[config.mk]
export PLATFORM = asap7
export DESIGN_NAME = scalar_wb_arbiter
export DESIGN_NICKNAME = d
export VERILOG_FILES = /design/src/rtl/scalar_wb_arbiter.sv
export SDC_FILE = /design/constraint.sdc
export NUM_CORES = 1
export LEC_CHECK = 0
export ABC_AREA = 1
export BUFFER_PORTS_ARGS = -buffer_cell BUFx2_ASAP7_75t_R
export CAP_MARGIN = 20
export CORE_MARGIN = 1.5
export CORE_UTILIZATION = 45
export CORNER = BC
export CTS_CLUSTER_DIAMETER = 20
export DETAILED_ROUTE_END_ITERATION = 7
export GPL_ROUTABILITY_DRIVEN = 0
export PLACE_DENSITY_LB_ADDON = 0.2
export SETUP_SLACK_MARGIN = 50.0
export SYNTH_ARGS = -nofsm -noshare
export SYNTH_HDL_FRONTEND = slang
export SYNTH_SLANG_ARGS = --single-unit
[constraint.sdc]
# times in ps, capacitances in fF
create_clock -name clk -period 270 [get_ports clk]
set_input_delay 27 -clock clk [delete_from_list [all_inputs] [get_ports clk]]
set_output_delay 27 -clock clk [all_outputs]
set_load 10 [all_outputs]
[src/rtl/scalar_wb_arbiter.sv]
// scalar_wb_arbiter: round-robin write-back arbiter with a register scoreboard; SCALAR_WB_BYPASS_EN enables same-cycle release.
module scalar_wb_arbiter #(
  parameter int LEN = 32
) (
  input  logic                clk,
  input  logic                rst,
  input  logic                rdy_in,
  input  logic [2:0]          req_valid,
  input  logic [2:0][4:0]     req_rd,
  input  logic [2:0][LEN-1:0] req_data,
  output logic [2:0]          req_grant,
  input  logic                issue_valid,
  input  logic [4:0]          issue_rd,
  input  logic [4:0]          issue_rs1,
  input  logic [4:0]          issue_rs2,
  input  logic                issue_use_rs1,
  input  logic                issue_use_rs2,
  output logic                issue_stall,
  output logic                wb_enabled,
  output logic [1:0]          wb_rf_signal,
  output logic [4:0]          wb_rd,
  output logic [LEN-1:0]      wb_data,
  output logic [31:0]         pending_mask
);
  localparam logic [1:0] RF_NOP = 2'b00;
  localparam logic [1:0] SCALAR_RF_WRITE = 2'b01;
  logic [1:0] last, c1, c2, sel;
  logic gnt, accept;
  logic [4:0] g_rd;
  logic [LEN-1:0] g_data;
  logic [31:0] clr, set, view;
  assign c1 = last == 2'd2 ? 2'd0 : last + 2'd1;
  assign c2 = c1 == 2'd2 ? 2'd0 : c1 + 2'd1;
  // search order c1, c2, last: the last winner ends up lowest priority
  always_comb begin
    sel = req_valid[c1] ? c1 : req_valid[c2] ? c2 : last;
    gnt = rst && rdy_in && |req_valid;
    req_grant = '0;
    req_grant[sel] = gnt;
  end
  assign g_rd = req_rd[sel];
  assign g_data = req_data[sel];
  assign clr = gnt ? 32'd1 << g_rd : '0;
`ifdef SCALAR_WB_BYPASS_EN
  assign view = pending_mask & ~clr;
`else
  assign view = pending_mask;
`endif
  assign issue_stall = issue_valid && ((issue_use_rs1 && view[issue_rs1]) ||
                       (issue_use_rs2 && view[issue_rs2]) || view[issue_rd]);
  assign accept = issue_valid && !issue_stall && rdy_in;
  assign set = accept && issue_rd != '0 ? 32'd1 << issue_rd : '0;
  always_ff @(posedge clk) begin
    if (!rst) begin
      pending_mask <= '0;
      last <= 2'd2;
      wb_enabled <= 1'b0;
      wb_rf_signal <= RF_NOP;
      wb_rd <= '0;
      wb_data <= '0;
    end else if (rdy_in) begin
      pending_mask <= ((pending_mask & ~clr) | set) & ~32'd1;
      wb_enabled <= gnt && g_rd != '0;
      wb_rf_signal <= gnt && g_rd != '0 ? SCALAR_RF_WRITE : RF_NOP;
      if (gnt) begin
        last <= sel;
        wb_rd <= g_rd;
        wb_data <= g_data;
      end
    end
  end
endmodule

[asap7_excerpts/config.mk]
# Excerpt of asap7/config.mk
# The design's config.mk overrides what is set with ?=.
export DONT_USE_CELLS          = *x1p*_ASAP7* *xp*_ASAP7*
export DONT_USE_CELLS          += SDF* ICG*
export PLACE_DENSITY ?= 0.60
export MIN_ROUTING_LAYER       ?= M2
export MIN_CLK_ROUTING_LAYER   ?= M4
export MAX_ROUTING_LAYER       ?= M7
[asap7_excerpts/tech.lef]
# Excerpt of asap7/lef/asap7_tech_1x_201209.lef
LAYER M1
  TYPE ROUTING ;
  DIRECTION VERTICAL ;
  PITCH 0.036 ;
  WIDTH 0.018 ;
END M1
LAYER M2
  TYPE ROUTING ;
  DIRECTION HORIZONTAL ;
  WIDTH 0.018 ;
  PITCH 0.045 0.036 ;
END M2
LAYER M3
  TYPE ROUTING ;
  DIRECTION VERTICAL ;
  PITCH 0.036 ;
  WIDTH 0.018 ;
END M3
LAYER M4
  TYPE ROUTING ;
  DIRECTION HORIZONTAL ;
  PITCH 0.048 ;
  WIDTH 0.024 ;
END M4
LAYER M5
  TYPE ROUTING ;
  DIRECTION VERTICAL ;
  PITCH 0.048 ;
  WIDTH 0.024 ;
END M5
LAYER M6
  TYPE ROUTING ;
  DIRECTION HORIZONTAL ;
  PITCH 0.064 ;
  WIDTH 0.032 ;
END M6
LAYER M7
  TYPE ROUTING ;
  DIRECTION VERTICAL ;
  PITCH 0.064 ;
  WIDTH 0.032 ;
  TYPE ROUTING ;
  DIRECTION VERTICAL ;
END M7
# Excerpt of asap7/lef/asap7sc7p5t_28_R_1x_220121a.lef
SITE asap7sc7p5t
  CLASS CORE ;
  SIZE 0.054 BY 0.270 ;
END asap7sc7p5t
[asap7_excerpts/setRC.tcl]
# Excerpt of asap7/setRC.tcl
# Resistance in kohm and capacitance in fF, per um of wire. Final timing uses extracted values instead.
set_layer_rc -layer M2 -resistance 4.62311E-02 -capacitance 1.84542E-01
set_layer_rc -layer M3 -resistance 3.63251E-02 -capacitance 1.53955E-01
set_layer_rc -layer M4 -resistance 2.03083E-02 -capacitance 1.89434E-01
set_layer_rc -layer M5 -resistance 1.93005E-02 -capacitance 1.71593E-01
set_layer_rc -layer M6 -resistance 1.18619E-02 -capacitance 1.76146E-01
set_layer_rc -layer M7 -resistance 1.25311E-02 -capacitance 1.47030E-01
set_wire_rc -signal -resistance 3.23151E-02 -capacitance 1.73323E-01
set_wire_rc -clock -resistance 5.13971E-02 -capacitance 1.44549E-01
[asap7_excerpts/cells.lib]
/* Parts of the Liberty data used for synthesis and timing (excerpt, values as in the source). It
   holds, for a selection of cell families, the type with the most instances after synthesis of the
   first run. It also covers part of the worst setup path after layout of the first run. Some of
   that path's arcs have their delay table, in full. The other tables are samples, cut to their
   first index points. All files have the units and conditions of the first. Other cells, attributes
   and tables are omitted. */
/* asap7/lib/NLDM/asap7sc7p5t_AO_RVT_FF_nldm_211120.lib.gz */
library (asap7sc7p5t_AO_RVT_FF_nldm_211120) {
  delay_model : table_lookup;
  capacitive_load_unit (1,ff);
  leakage_power_unit : "1pW";
  time_unit : "1ps";
  voltage_unit : "1V";
  nom_temperature : 0;
  nom_voltage : 0.77;
  operating_conditions (PVT_0P77V_0C) {
    process : 1;
    temperature : 0;
    voltage : 0.77;
  }
  power_lut_template (power_template_7x7_x1) {
    variable_1 : input_transition_time;
    variable_2 : total_output_net_capacitance;
  }
  cell (AOI21x1_ASAP7_75t_R) {
    area : 0.11664;
    leakage_power () {
      value : 80.7926;
    }
    pin (Y) {
      direction : output;
      function : "(!A1 * !B) + (!A2 * !B)";
      max_capacitance : 23.04;
      internal_power () {
        related_pin : "B";
        when : "(!A1 * !A2)";
        rise_power (power_template_7x7_x1) {
          index_1 ("5, 10, 20");
          index_2 ("0.36, 0.72, 1.44");
          values ( \
            "0.3248, 0.329582, 0.334552", \
            "0.319334, 0.321987, 0.326667", \
            "0.323579, 0.324528, 0.326231" \
          );
        }
      }
    }
    pin (A1) {
      direction : input;
      capacitance : 1.23979;
      rise_capacitance : 1.22328;
      fall_capacitance : 1.23979;
    }
    pin (A2) {
      direction : input;
      capacitance : 1.08977;
      rise_capacitance : 1.08884;
      fall_capacitance : 1.08977;
    }
    pin (B) {
      direction : input;
      capacitance : 1.24162;
      rise_capacitance : 1.24162;
      fall_capacitance : 1.23913;
    }
  }
}
/* asap7/lib/NLDM/asap7sc7p5t_INVBUF_RVT_FF_nldm_220122.lib.gz */
library (asap7sc7p5t_INVBUF_RVT_FF_nldm_211120) {
  lu_table_template (delay_template_7x7_x1) {
    variable_1 : input_net_transition;
    variable_2 : total_output_net_capacitance;
  }
  cell (BUFx3_ASAP7_75t_R) {
    area : 0.08748;
    pin (Y) {
      direction : output;
      function : "A";
      max_capacitance : 92.16;
      timing () {
        related_pin : "A";
        timing_sense : positive_unate;
        timing_type : combinational;
        cell_fall (delay_template_7x7_x1) {
          index_1 ("5, 10, 20, 40, 80, 160, 320");
          index_2 ("1.44, 2.88, 5.76, 11.52, 23.04, 46.08, 92.16");
          values ( \
            "12.1753, 13.7857, 16.5021, 21.2998, 30.376, 48.2728, 83.9723", \
            "13.7892, 15.4008, 18.1104, 22.91, 31.9999, 49.9048, 85.5989", \
            "16.8735, 18.4813, 21.196, 26.0084, 35.091, 52.977, 88.6855", \
            "21.4569, 23.1935, 26.0286, 30.9357, 40.0614, 57.9568, 93.6266", \
            "27.9178, 29.7985, 32.795, 37.8172, 47.0131, 64.9496, 100.498", \
            "36.7644, 38.8452, 42.1467, 47.4446, 56.6964, 74.5096, 110.114", \
            "49.6091, 51.953, 55.6697, 61.3955, 71.0156, 88.8578, 124.479" \
          );
        }
      }
    }
    pin (A) {
      direction : input;
      capacitance : 0.693513;
      rise_capacitance : 0.693366;
      fall_capacitance : 0.693513;
    }
  }
  cell (INVx1_ASAP7_75t_R) {
    area : 0.04374;
    leakage_power () {
      value : 32.6162;
    }
    pin (Y) {
      direction : output;
      function : "!A";
      max_capacitance : 46.08;
    }
    pin (A) {
      direction : input;
      capacitance : 0.683716;
      rise_capacitance : 0.683678;
      fall_capacitance : 0.683716;
    }
  }
}
/* asap7/lib/NLDM/asap7sc7p5t_OA_RVT_FF_nldm_211120.lib.gz */
library (asap7sc7p5t_OA_RVT_FF_nldm_211120) {
  lu_table_template (delay_template_7x7_x1) {
    variable_1 : input_net_transition;
    variable_2 : total_output_net_capacitance;
  }
  cell (OAI21x1_ASAP7_75t_R) {
    area : 0.11664;
    leakage_power () {
      value : 91.5746;
    }
    pin (Y) {
      direction : output;
      function : "(!A1 * !A2) + (!B)";
      max_capacitance : 46.08;
      timing () {
        related_pin : "A2";
        timing_sense : negative_unate;
        timing_type : combinational;
        cell_fall (delay_template_7x7_x1) {
          index_1 ("5, 10, 20, 40, 80, 160, 320");
          index_2 ("0.72, 1.44, 2.88, 5.76, 11.52, 23.04, 46.08");
          values ( \
            "6.1407, 7.62529, 10.5357, 16.291, 27.7669, 50.6991, 96.5487", \
            "7.03989, 8.62288, 11.5487, 17.3292, 28.7951, 51.7664, 97.5718", \
            "8.36556, 10.1542, 13.3661, 19.3591, 30.8321, 53.7934, 99.5353", \
            "10.1684, 12.3779, 16.1787, 22.8269, 34.9538, 57.8568, 103.512", \
            "12.2802, 15.118, 19.957, 28.0669, 41.8763, 65.9036, 111.606", \
            "14.4928, 18.3007, 24.6923, 35.2034, 52.0272, 79.6169, 127.832", \
            "16.2646, 21.3055, 29.7408, 43.5864, 65.4117, 99.0525, 155.253" \
          );
        }
      }
    }
    pin (A1) {
      direction : input;
      capacitance : 1.23921;
      rise_capacitance : 1.23921;
      fall_capacitance : 1.22492;
    }
    pin (A2) {
      direction : input;
      capacitance : 1.07892;
      rise_capacitance : 1.07761;
      fall_capacitance : 1.07892;
    }
    pin (B) {
      direction : input;
      capacitance : 1.37889;
      rise_capacitance : 1.37827;
      fall_capacitance : 1.37889;
    }
  }
}
/* asap7/lib/NLDM/asap7sc7p5t_SIMPLE_RVT_FF_nldm_211120.lib.gz */
library (asap7sc7p5t_SIMPLE_RVT_FF_nldm_250407) {
  cell (NOR2x1_ASAP7_75t_R) {
    area : 0.08748;
    cell_leakage_power : 45.8729;
    leakage_power () {
      value : 45.8729;
    }
    pin (Y) {
      direction : output;
      function : "(!A * !B)";
      max_capacitance : 46.08;
    }
    pin (A) {
      direction : input;
      capacitance : 1.08944;
      rise_capacitance : 1.05275;
      fall_capacitance : 1.08944;
    }
    pin (B) {
      direction : input;
      capacitance : 1.10419;
      rise_capacitance : 1.10419;
      fall_capacitance : 1.10223;
    }
  }
}
/* asap7/lib/NLDM/asap7sc7p5t_SEQ_RVT_FF_nldm_220123.lib */
library (asap7sc7p5t_SEQ_RVT_FF_nldm_220123) {
  power_lut_template (passive_power_template_7x1) {
    variable_1 : input_transition_time;
  }
  cell (DFFHQNx1_ASAP7_75t_R) {
    area : 0.2916;
    leakage_power () {
      value : 150.698;
    }
    pin (QN) {
      direction : output;
      function : "IQN";
      max_capacitance : 46.08;
    }
    pin (CLK) {
      direction : input;
      capacitance : 0.52201;
      rise_capacitance : 0.517449;
      fall_capacitance : 0.52201;
      internal_power () {
        when : "(!D * !QN)";
        fall_power (passive_power_template_7x1) {
          index_1 ("5, 10");
          values ( \
            "0.729938, 0.724046" \
          );
        }
      }
    }
    pin (D) {
      direction : input;
      capacitance : 0.62135;
      rise_capacitance : 0.62135;
      fall_capacitance : 0.619256;
    }
    ff (IQN,IQNN) {
      clocked_on : "CLK";
      next_state : "!D";
    }
  }
}
; ---- Word-level counts from Yosys, hierarchy flattened
; Cells that the tools add are included.
[totals]
memories = 0
out_inout_bits = 76
romBits = 0
ram_bits = 0
register_bits = 73
wordCells = 63
latchBits = 0
[op_classes]
n_mux = 23
add_sub_neg = 2
n_mul = 0
n_lt_le_gt_ge = 7
shifts = 2
n_reduce_logical = 17
div_mod_pow = 0
eq_ne = 2
bitwise = 4
[ops]
columns = operator, n
row1 = two-way mux 32 bit, 3
row2 = binary-select mux 32 bit (select 2 bit), 1
row3 = left shift 1 x 5 -> 32 bit (first input constant), 2
row4 = AND 32 bit, 1
row5 = NOT 32 bit, 1
row6 = bitwise OR 32 bit, 1
row7 = less-than comparator 5 x 6 -> 1 bit (second input constant), 3
row8 = binary-select mux 1 bit (select 5 bit), 3
row9 = binary-select mux 5 bit (select 2 bit), 1
row10 = logical AND 1 bit, 10
row11 = nonzero test 5 bit, 2
row12 = less-than comparator 2 x 3 -> 1 bit (second input constant), 3
row13 = two-way mux 2 bit, 4
row14 = two-way mux 1 bit, 7
row15 = two-way mux 5 bit, 1
row16 = adder 2 x 1 -> 2 bit (second input constant), 2
row17 = binary-select mux 1 bit (select 2 bit), 2
row18 = equality test 2 bit (second input constant), 2
row19 = AND 3 bit, 1
row20 = OR reduction 3 bit, 1
row21 = demux 1 bit (select 2 bit), 1
row22 = greater-or-equal comparator 2 x 1 -> 1 bit (second input constant), 1
row23 = logical OR 1 bit, 2
row24 = AND reduction 2 bit, 1
row25 = logical NOT 1 bit, 1

; ---- Depth between registers and ports, before layout
; Gate-level depths: netlist of the first run.
[logic_depth]
word_depth = 15
mapped_depth = 14
mapped_depth_nobuf = 12

; ---- Worst setup path before layout of the first run
; OpenSTA, ideal clock, no wires.
[synth_timing]
path_kind = flip-flop to flip-flop
startpoint = reg pending_mask[23]
endpoint = reg pending_mask[17]
required_time_ps = 258.4
n_path_buf = 1
stages_incl_launch_ff = 13
setup_time_ps = 11.6
arrival_ps = 224.5
setup_slack_ps = 33.9
synth_period_minus_slack_ps = 236.1
cell_sequence = DFFHQNx1 > INVx1 > NAND2x1 > AO21x1 > AOI21x1 > OAI21x1 > NAND2x1 > NAND2x1 > NAND2x2 > NOR3x2 > BUFx12f > NAND3x1 > AOI21x1
[synth_via]
elab_chain_len = 12
word_cells_on_any_way = 17
cone_classes = 7 x mux / 1 x bitwise / 9 x reduce/logical
[synth_lines]
columns = element, line
row1 = start: declaration, 23  ; output logic [31:0] pending_mask
row2 = start signal: assignment, 62  ; pending_mask <= ((pending_mask & ~clr) | set) & ~32'd1;
row3 = binary-select mux 1 bit (select 5 bit) (on tied branches), "49, 50"
row4 = two-way mux 1 bit (on tied branches), "49, 50"
row5 = logical AND 1 bit (on tied branches), "49, 50"
row6 = logical OR 1 bit, 49  ; assign issue_stall = issue_valid && ((issue_use_rs1 && view[issue_rs1]) ||
row7 = logical OR 1 bit *, 50  ; (issue_use_rs2 && view[issue_rs2]) || view[issue_rd]);
row8 = logical AND 1 bit *, 49
row9 = logical NOT 1 bit *, 51  ; assign accept = issue_valid && !issue_stall && rdy_in;
row10 = logical AND 1 bit * (2 in series), 51
row11 = logical AND 1 bit *, 52  ; assign set = accept && issue_rd != '0 ? 32'd1 << issue_rd : '0;
row12 = two-way mux 32 bit *, 52
row13 = bitwise OR 32 bit *, 62
; Every way passes the cells marked *; elsewhere a longest branch is shown, timed or not. The select of a mux whose other input is x is not followed.
; A chain may end at the register's enable or synchronous reset.

; ---- Worst setup path after layout of the first run
[layout_timing]
startpoint = reg pending_mask[23]
endpoint = out issue_stall
[layout_via]
elab_chain_len = 6
word_cells_on_any_way = 11
cone_classes = 6 x mux / 5 x reduce/logical
[layout_lines]
columns = element, line
row1 = binary-select mux 1 bit (select 5 bit) (on tied branches), "49, 50"
row2 = two-way mux 1 bit (on tied branches), "49, 50"
row3 = logical AND 1 bit (on tied branches), "49, 50"
row4 = logical OR 1 bit, 49
row5 = logical OR 1 bit *, 50
row6 = logical AND 1 bit *, 49
row7 = end: declaration, 18  ; output logic issue_stall,
; Marks and branches as above.

; ---- The excerpt's cells in the synthesized netlist of the first run
[synth_cells_by_type]
columns = cell_type, n, area_um2
row1 = INVx1, 82, 3.587
row2 = AOI21x1, 78, 9.098
row3 = OAI21x1, 72, 8.398
row4 = DFFHQNx1, 71, 20.704
row5 = NOR2x1, 55, 4.811
row6 = BUFx3, 10, 0.875
row7 = other types (26), 330, 37.412
row8 = total, 698, 84.885

; ---- Slew, load and delay along the final worst setup path of the first run
; Loads are pin plus wire capacitance. Wire resistance can move a delay away from a plain table lookup.
[layout_path_start]
path_kind = flip-flop to output port
launch_clk_at_ps = 47.1
[layout_path_arcs]
columns = cell_type, pins, edge_in_out, wire_delay_in_ps, in_slew_ps, load_cap_fF, cell_delay_ps, out_arrival_ps
row1 = DFFHQNx2, CLK->QN, rise->fall, 0.0, 17.1, 3.71, 49.2, 96.3
row2 = BUFx3, A->Y, fall->fall, 0.3, 23.8, 2.57, 18.8, 115.4
row3 = NOR2x2, A->Y, fall->rise, 0.5, 8.6, 1.52, 7.8, 123.7
row4 = OAI21x1, A1->Y, rise->fall, 0.2, 13.6, 1.45, 8.7, 132.5
row5 = AOI21x1, A1->Y, fall->rise, 0.1, 14.5, 1.16, 10.0, 142.7
row6 = OAI21x1, A2->Y, rise->fall, 0.1, 23.4, 1.38, 10.3, 153.1
row7 = AOI21x1, A1->Y, fall->rise, 0.1, 16.6, 2.32, 13.7, 166.9
row8 = NOR2x2, B->Y, rise->fall, 0.2, 19.8, 2.34, 10.4, 177.5
row9 = NAND2x2, B->Y, fall->rise, 0.2, 12.8, 1.60, 8.8, 186.4
row10 = OA21x2, A1->Y, rise->rise, 0.1, 12.2, 2.00, 18.7, 205.3
row11 = BUFx6f, A->Y, rise->rise, 0.4, 10.7, 10.31, 16.3, 222.0
[layout_capture]
arrival_ps = 223.2
required_time_ps = 243.0
setup_slack_ps = 19.8

==> results of run 1 <==
-- cell families after synthesis --
kind of cell / synth area share (%)
buf+inv: 12.6
other cells: 0.0515
flops: 24.4
simple gates: 26.1
compound gates: 36.8
-- sequential cells by signal, indices dropped and copies added, names as in the netlist --
name and flops:
last 2, pending_mask 31, wb_data 32, wb_enabled 1, wb_rd 5
-- placed cells by master (no fill, tap or decap), types with 3 or more instances in the layout --
cell type  netlist  routed
NAND3x1         46      39
BUFx4            0      11
BUFx4f           7       7
OAI21x1         72      72
DFFHQNx1        71      52
INVx2           11      32
AND2x2           7       6
AO22x1          11      11
NOR2x1          55      53
BUFx12f          5       4
NAND3x2          1       8
BUFx2           27     204
OAI22x1          3       3
BUFx3           10      28
AO21x1          17      16
INVx1           82      58
BUFx6f           4      17
NOR2x2          17      19
NAND2x2          3       4
OA21x2          38      38
NAND2x1         44      43
AND3x1          23      23
DFFHQNx2         0      19
AOI21x1         78      78
AO32x1          53      53
INVx4            4       6
-- metal layers --
layer	vias up	global-route usage [%]	routed length, um
M7	-	0	0
M6	0	0	0
M1	2837	-	-
M5	0	3.69	134
M2	3934	23.1	907
M3	564	20.3	1160
M4	114	5.71	346
-- area by class of cell --
type | count | area [um^2] | share of cell area [%]
Sequential cell | 71 | 21.0 | 19.5
Inverter | 100 | 5.42 | 5.03
Timing Repair inverter | 1 | 0.0875 | 0.0812
Multi-Input combinational cell | 472 | 54.6 | 50.6
Tie cell | 2 | 0.0875 | 0.0812
Clock buffer | 15 | 2.17 | 2.02
Timing Repair Buffer | 259 | 21.5 | 20.0
Tap cell | 100 | 2.92 | 2.71
-- worst min-delay path: stages --
cell    delay [ps]
BUFx2           10
AO22x1          12
OA21x2          16
-- synth_stat cells, types with 2 or more instances --
| library cell | n |
|---|---|
| AO22x1 | 11 |
| INVx1 | 82 |
| BUFx12f | 5 |
| NAND3x1 | 46 |
| OAI21x1 | 72 |
| BUFx6f | 4 |
| BUFx4f | 7 |
| NAND2x2 | 3 |
| AND2x2 | 7 |
| INVx4 | 4 |
| BUFx2 | 27 |
| INVx2 | 11 |
| OA21x2 | 38 |
| NOR2x1 | 55 |
| AND3x1 | 23 |
| NOR2x2 | 17 |
| AOI21x1 | 78 |
| DFFHQNx1 | 71 |
| AO21x1 | 17 |
| NAND2x1 | 44 |
| OA211x2 | 2 |
| AO32x1 | 53 |
| OAI22x1 | 3 |
| BUFx3 | 10 |
-- what timing repair did --
item | CTS | global route
pin swaps | 20 | 21
endpoints found under the hold margin | 0 | 0
gates cloned | 3 | 0
resized for setup | 57 | 15
setup buffers | 21 | 7
setup endpoints to repair | 69 | 53
-- stage by stage --
| stage | setup WS [ps] | hold WS [ps] |
|---|---|---|
| floorplan | 41.5 | 34.5 |
| global placement | 15.8 | 48.9 |
| detailed placement | 13.2 | 49.5 |
| CTS | 14.2 | 3.33 |
| global route | 12.5 | 1.44 |
| finish | 19.8 | 4.63 |
-- power breakdown --
part	internal (mW)	switching, mW	leakage (nW)
registers	0.424	0.00783	12.5
clock network	0.205	0.143	1.86
logic	0.169	0.303	55.7
-- worst min-delay path by stage --
stage	startpoint	endpoint	slack, ps	cells past startpoint
final	req_data[23]	wb_data[23]	5	3
after global placement	wb_enabled	wb_enabled	49	2
after CTS	req_data[23]	wb_data[23]	3	3
after detailed placement	wb_enabled	wb_enabled	49	2
after floorplan	rst	pending_mask[13]	35	2
after global routing	rdy_in	wb_enabled	1	3
==> flow_summary.yaml, run 1 <==
clock_network:
  cts_tree: "done"
  hold_buffers: 0
  cts.path.max_buffers: 2
  worstSkewPairLatency_ps: 47
  cts.sinks: 71
  htree_levels: 3
  clk_pin_slew_ps: 18
  cts_buffers: 9
  clockRootBuffer: "BUFx4"
pwr:
  powerDensity_mw_per_mm2: 11600
  p_leak_nw: 70.1
  power.total_mw: 1.25
  max-vdd-ir-drop_v: 0.00406
worst_setup_path:
  cpMaxStageDelayCell: "DFFHQNx2"
  reg2reg_to: "pending_mask[24]"
  worstPathRequired_ps: 243
  path_buf_inv: 2
  endpoint_kind: "primary output"
  reg2regPathDepth: 12
  cp_data_arrival_time_ps: 223
  worstSetupStartpointType: "flip-flop"
  path_class: "flip-flop to primary output"
  r2r-start: "last[1]"
  worst_path_largest_cell_delay_ps: 49
  crit_start: "pending_mask[23]"
  rrSetupSlack_ps: 23
  crit_cells: 10
  critPathMaxFanout: 3
  path_delay_family: "compound AO/OA/AOI/OAI gates"
  cp-endpoint: "issue_stall"
  crit_chain: "BUFx3, NOR2x2, OAI21x1, AOI21x1, OAI21x1, AOI21x1, NOR2x2, NAND2x2, OA21x2, BUFx6f"
sta:
  worst_pin_slew_ps: 119
  relSlewSlack_pct: 62.7
  setup_viol: 0
  skew_ps: 2.86
  finalHoldViolCount: 0
  fin_crit_ps: 250
  timing.final.crit_share_pct: 92.7
  slew_violations: 0
  max_freq_mhz: 4000
  setup_tns_ps: 0
  rsz0062_at_grt: "yes"
layout:
  stdcell_area_um2: 108
  final_nets: 1051
  nFillCells: 978
  instances_no_fill: 1020
  drive_above_1_share_pct: 45.3
  areaGrowthSynthToFinish_pct: 27.0
  antenna_cells: 0
  final_util_pct: 58.2
yosys:
  yosysTopAreaCellShare_pct: 24.4
  synth.distinct_cells: 32
  synth_area_um2: 84.9
  yosysTopAreaCell: "DFFHQNx1"
  yosys-top-cells-area: "DFFHQNx1, AOI21x1, OAI21x1"
  postSynth.asyncResetShare_pct: 0
  synth_warnings: 1
  seq_area_frac_synth_pct: 24.4
  ys_ff_latch: 71
  syn_avg_cell_area_um2: 0.122
  synthCells: 698
  synth-main-ff-cell: "DFFHQNx1"
routing:
  drtIter0Drc: 159
  routedWlPerCell_um: 2.50
  num_vias: 7449
  dr.pass1.iters: 4
  drc: 0
  ant_nets: 0
  via_per_inst: 7.30
  routed_wirelength_mm: 2.55
hold_path:
  min_path_type: "input pin to flip-flop"
grt:
  grtUsageTotal_pct: 10.8
  overflow: 0
  grt_pass1_vias: 7141
  grt_pass1_wl_mm: 3.85
  grt_max_degree: 41
floorplanning:
  ioPinCount: 211
  die_area_um2: 280
  core_um2: 185
  start_util_pct: 45.8
  die_w_um: 16.7
  dieHeight_um: 16.7
  rows: 50
placed_design:
  dp.cells: 974
  placed_area_um2: 99.6
  portBuffers: 208
  hpwl_mm: 2.00
status:
  outcome: "completed"
run:
  maxCapViolations: 0
Power figures use the tool's default switching activity.
==> run 2, diff against run 1 <==
--- a/config.mk
+++ b/config.mk
@@ -14,6 +14,7 @@
 export CTS_CLUSTER_DIAMETER = 20
 export DETAILED_ROUTE_END_ITERATION = 7
 export GPL_ROUTABILITY_DRIVEN = 0
+export GPL_TIMING_DRIVEN = 0
 export PLACE_DENSITY_LB_ADDON = 0.2
 export SETUP_SLACK_MARGIN = 50.0
 export SYNTH_ARGS = -nofsm -noshare
==> flow_summary.yaml, run 2 (synthesis gave the netlist of run 1 again) <==
clock_network:
  cts_tree: "done"
  cts_buffers: 9
  worstSkewPairLatency_ps: 49
  clockRootBuffer: "BUFx4"
  cts.sinks: 71
  htree_levels: 3
  cts.path.max_buffers: 2
  clk_pin_slew_ps: 19
pwr:
  seq_power_share_pct: 33.4
  p_leak_nw: 80.2
  p_switching_uw: 487
  max-vdd-ir-drop_v: 0.00403
  pwr-share-clk_pct: 24.6
  swShare_pct: 37.8
  intPower_uw: 801
  p_comb_share_pct: 42.0
  power.total_mw: 1.29
  powerDensity_mw_per_mm2: 11100
sta:
  setup_viol: 0
  fin_hold_ws_ps: 2.91
  slew_violations: 0
  timing.final.crit_share_pct: 94.7
  skew_ps: 3.65
  fin_crit_ps: 256
  relSlewSlack_pct: 83.5
  setup_tns_ps: 0
  max_freq_mhz: 3910
  rsz0062_at_grt: "yes"
  finalHoldViolCount: 0
  worst_pin_slew_ps: 52.8
routing:
  routed_wirelength_mm: 2.73
  num_vias: 7830
  drtIter0Drc: 98
  dr.pass1.iters: 4
  via_per_inst: 7.24
  ant_nets: 0
  routedWlPerCell_um: 2.53
  drc: 0
layout:
  areaGrowthSynthToFinish_pct: 37.0
  stdcell_area_um2: 116
  final_nets: 1111
  top_register: "wb_data"
  final_util_pct: 62.8
  antenna_cells: 0
  top_regs: "wb_data (32), pending_mask (31), wb_rd (5)"
  layout_common_cells: "BUFx2, AOI21x1, OAI21x1"
  largest_reg_flops: 32
  final_common_cell: "BUFx2"
  drive_above_1_share_pct: 49.4
floorplanning:
  rows: 50
  dieHeight_um: 16.7
  core_um2: 185
  start_util_pct: 45.8
  ioPinCount: 211
  die_area_um2: 280
  die_w_um: 16.7
worst_setup_path:
  endpoint_kind: "flip-flop"
  cp_data_arrival_time_ps: 295
  reg2regPathDepth: 12
  worstPathRequired_ps: 309
  critPathMaxFanout: 7
  worstSetupStartpointType: "flip-flop"
  path_class: "flip-flop to flip-flop"
placed_design:
  placed_area_um2: 103
  portBuffers: 201
  hpwl_mm: 2.07
grt:
  grt_pass1_wl_mm: 3.94
  overflow: 0
  grtUsageTotal_pct: 11.2
  m2_usage_pct: 24.1
  use_m3_pct: 20.2
  use_m4_pct: 6.84
  gr-max-usage-layer: "M2"
  grt_max_degree: 13
  grt_pass1_vias: 7011
hold_path:
  min_path_type: "input pin to flip-flop"
  hold_path_depth: 3
status:
  outcome: "completed"
run:
  maxCapViolations: 0
[run 2: per-stage QoR]
stage / instances / worst slack [ps]
final: 1081 / 14.4
after global routing: 1081 / 7.38
after CTS: 1062 / 16.9
after detailed placement: 1000 / 23.8
after global placement: 1000 / 23.4
after floorplan: 699 / 41.5
[run 2: critical path, cell delays in order (launching register included)]
cell,delay [ps]
DFFHQNx1,50
NOR2x1,17
AO21x2,23
NOR2x2,16
INVx6,12
BUFx6f,16
NAND2x2,9
NOR2x1,10
NOR2x1,19
NOR2x2,24
NAND3x1,24
OAI21x1,12
AOI21x1,9
[run 2: final cells by class]
cell class,count,area (um^2)
fillers,1007,68.9
multi-input cells,472,55.3
repair buffers,265,23.0
flip-flops and latches,71,21.0
plain buffers,54,6.52
inverters,100,5.50
well taps,100,2.92
clock buffers,12,1.62
clock inverters,4,0.292
tie cells,2,0.0875
repair inverters,1,0.0583
[run 2: power by group through the flow]
stage / sequential [mW] / combinational, mW / clock, mW
6_report: 0.431 / 0.541 / 0.317
5_1_grt: 0.431 / 0.556 / 0.329
4_1_cts: 0.431 / 0.513 / 0.317
3_5_place_dp: 0.446 / 0.435 / 0
3_3_place_gp: 0.446 / 0.435 / 0
2_1_floorplan: 0.445 / 0.340 / 0
[run 2: routing by layer]
layer | vias to the layer above | wire length, um
M5 | 0 | 152
M3 | 674 | 1210
M7 | - | 0
M6 | 0 | 0
M2 | 4082 | 953
M4 | 123 | 416
M1 | 2951 | -
[run 2: final timing paths]
check,start,endpoint,slack (ps)
worst min register to register,wb_enabled,wb_enabled,49
worst max register to register,last[1],pending_mask[13],14
worst max-delay path,last[1],pending_mask[13],14
worst min-delay path,req_data[44],wb_data[12],3
[run 2: repair_timing]
action                                 CTS  global route
cloned                                   2             5
hold buffers                             0             0
setup buffers                           44            14
endpoints found under the hold margin    0             0
pin swaps                               36            36
gates resized for setup                 79            43
setup endpoints to repair               65            68
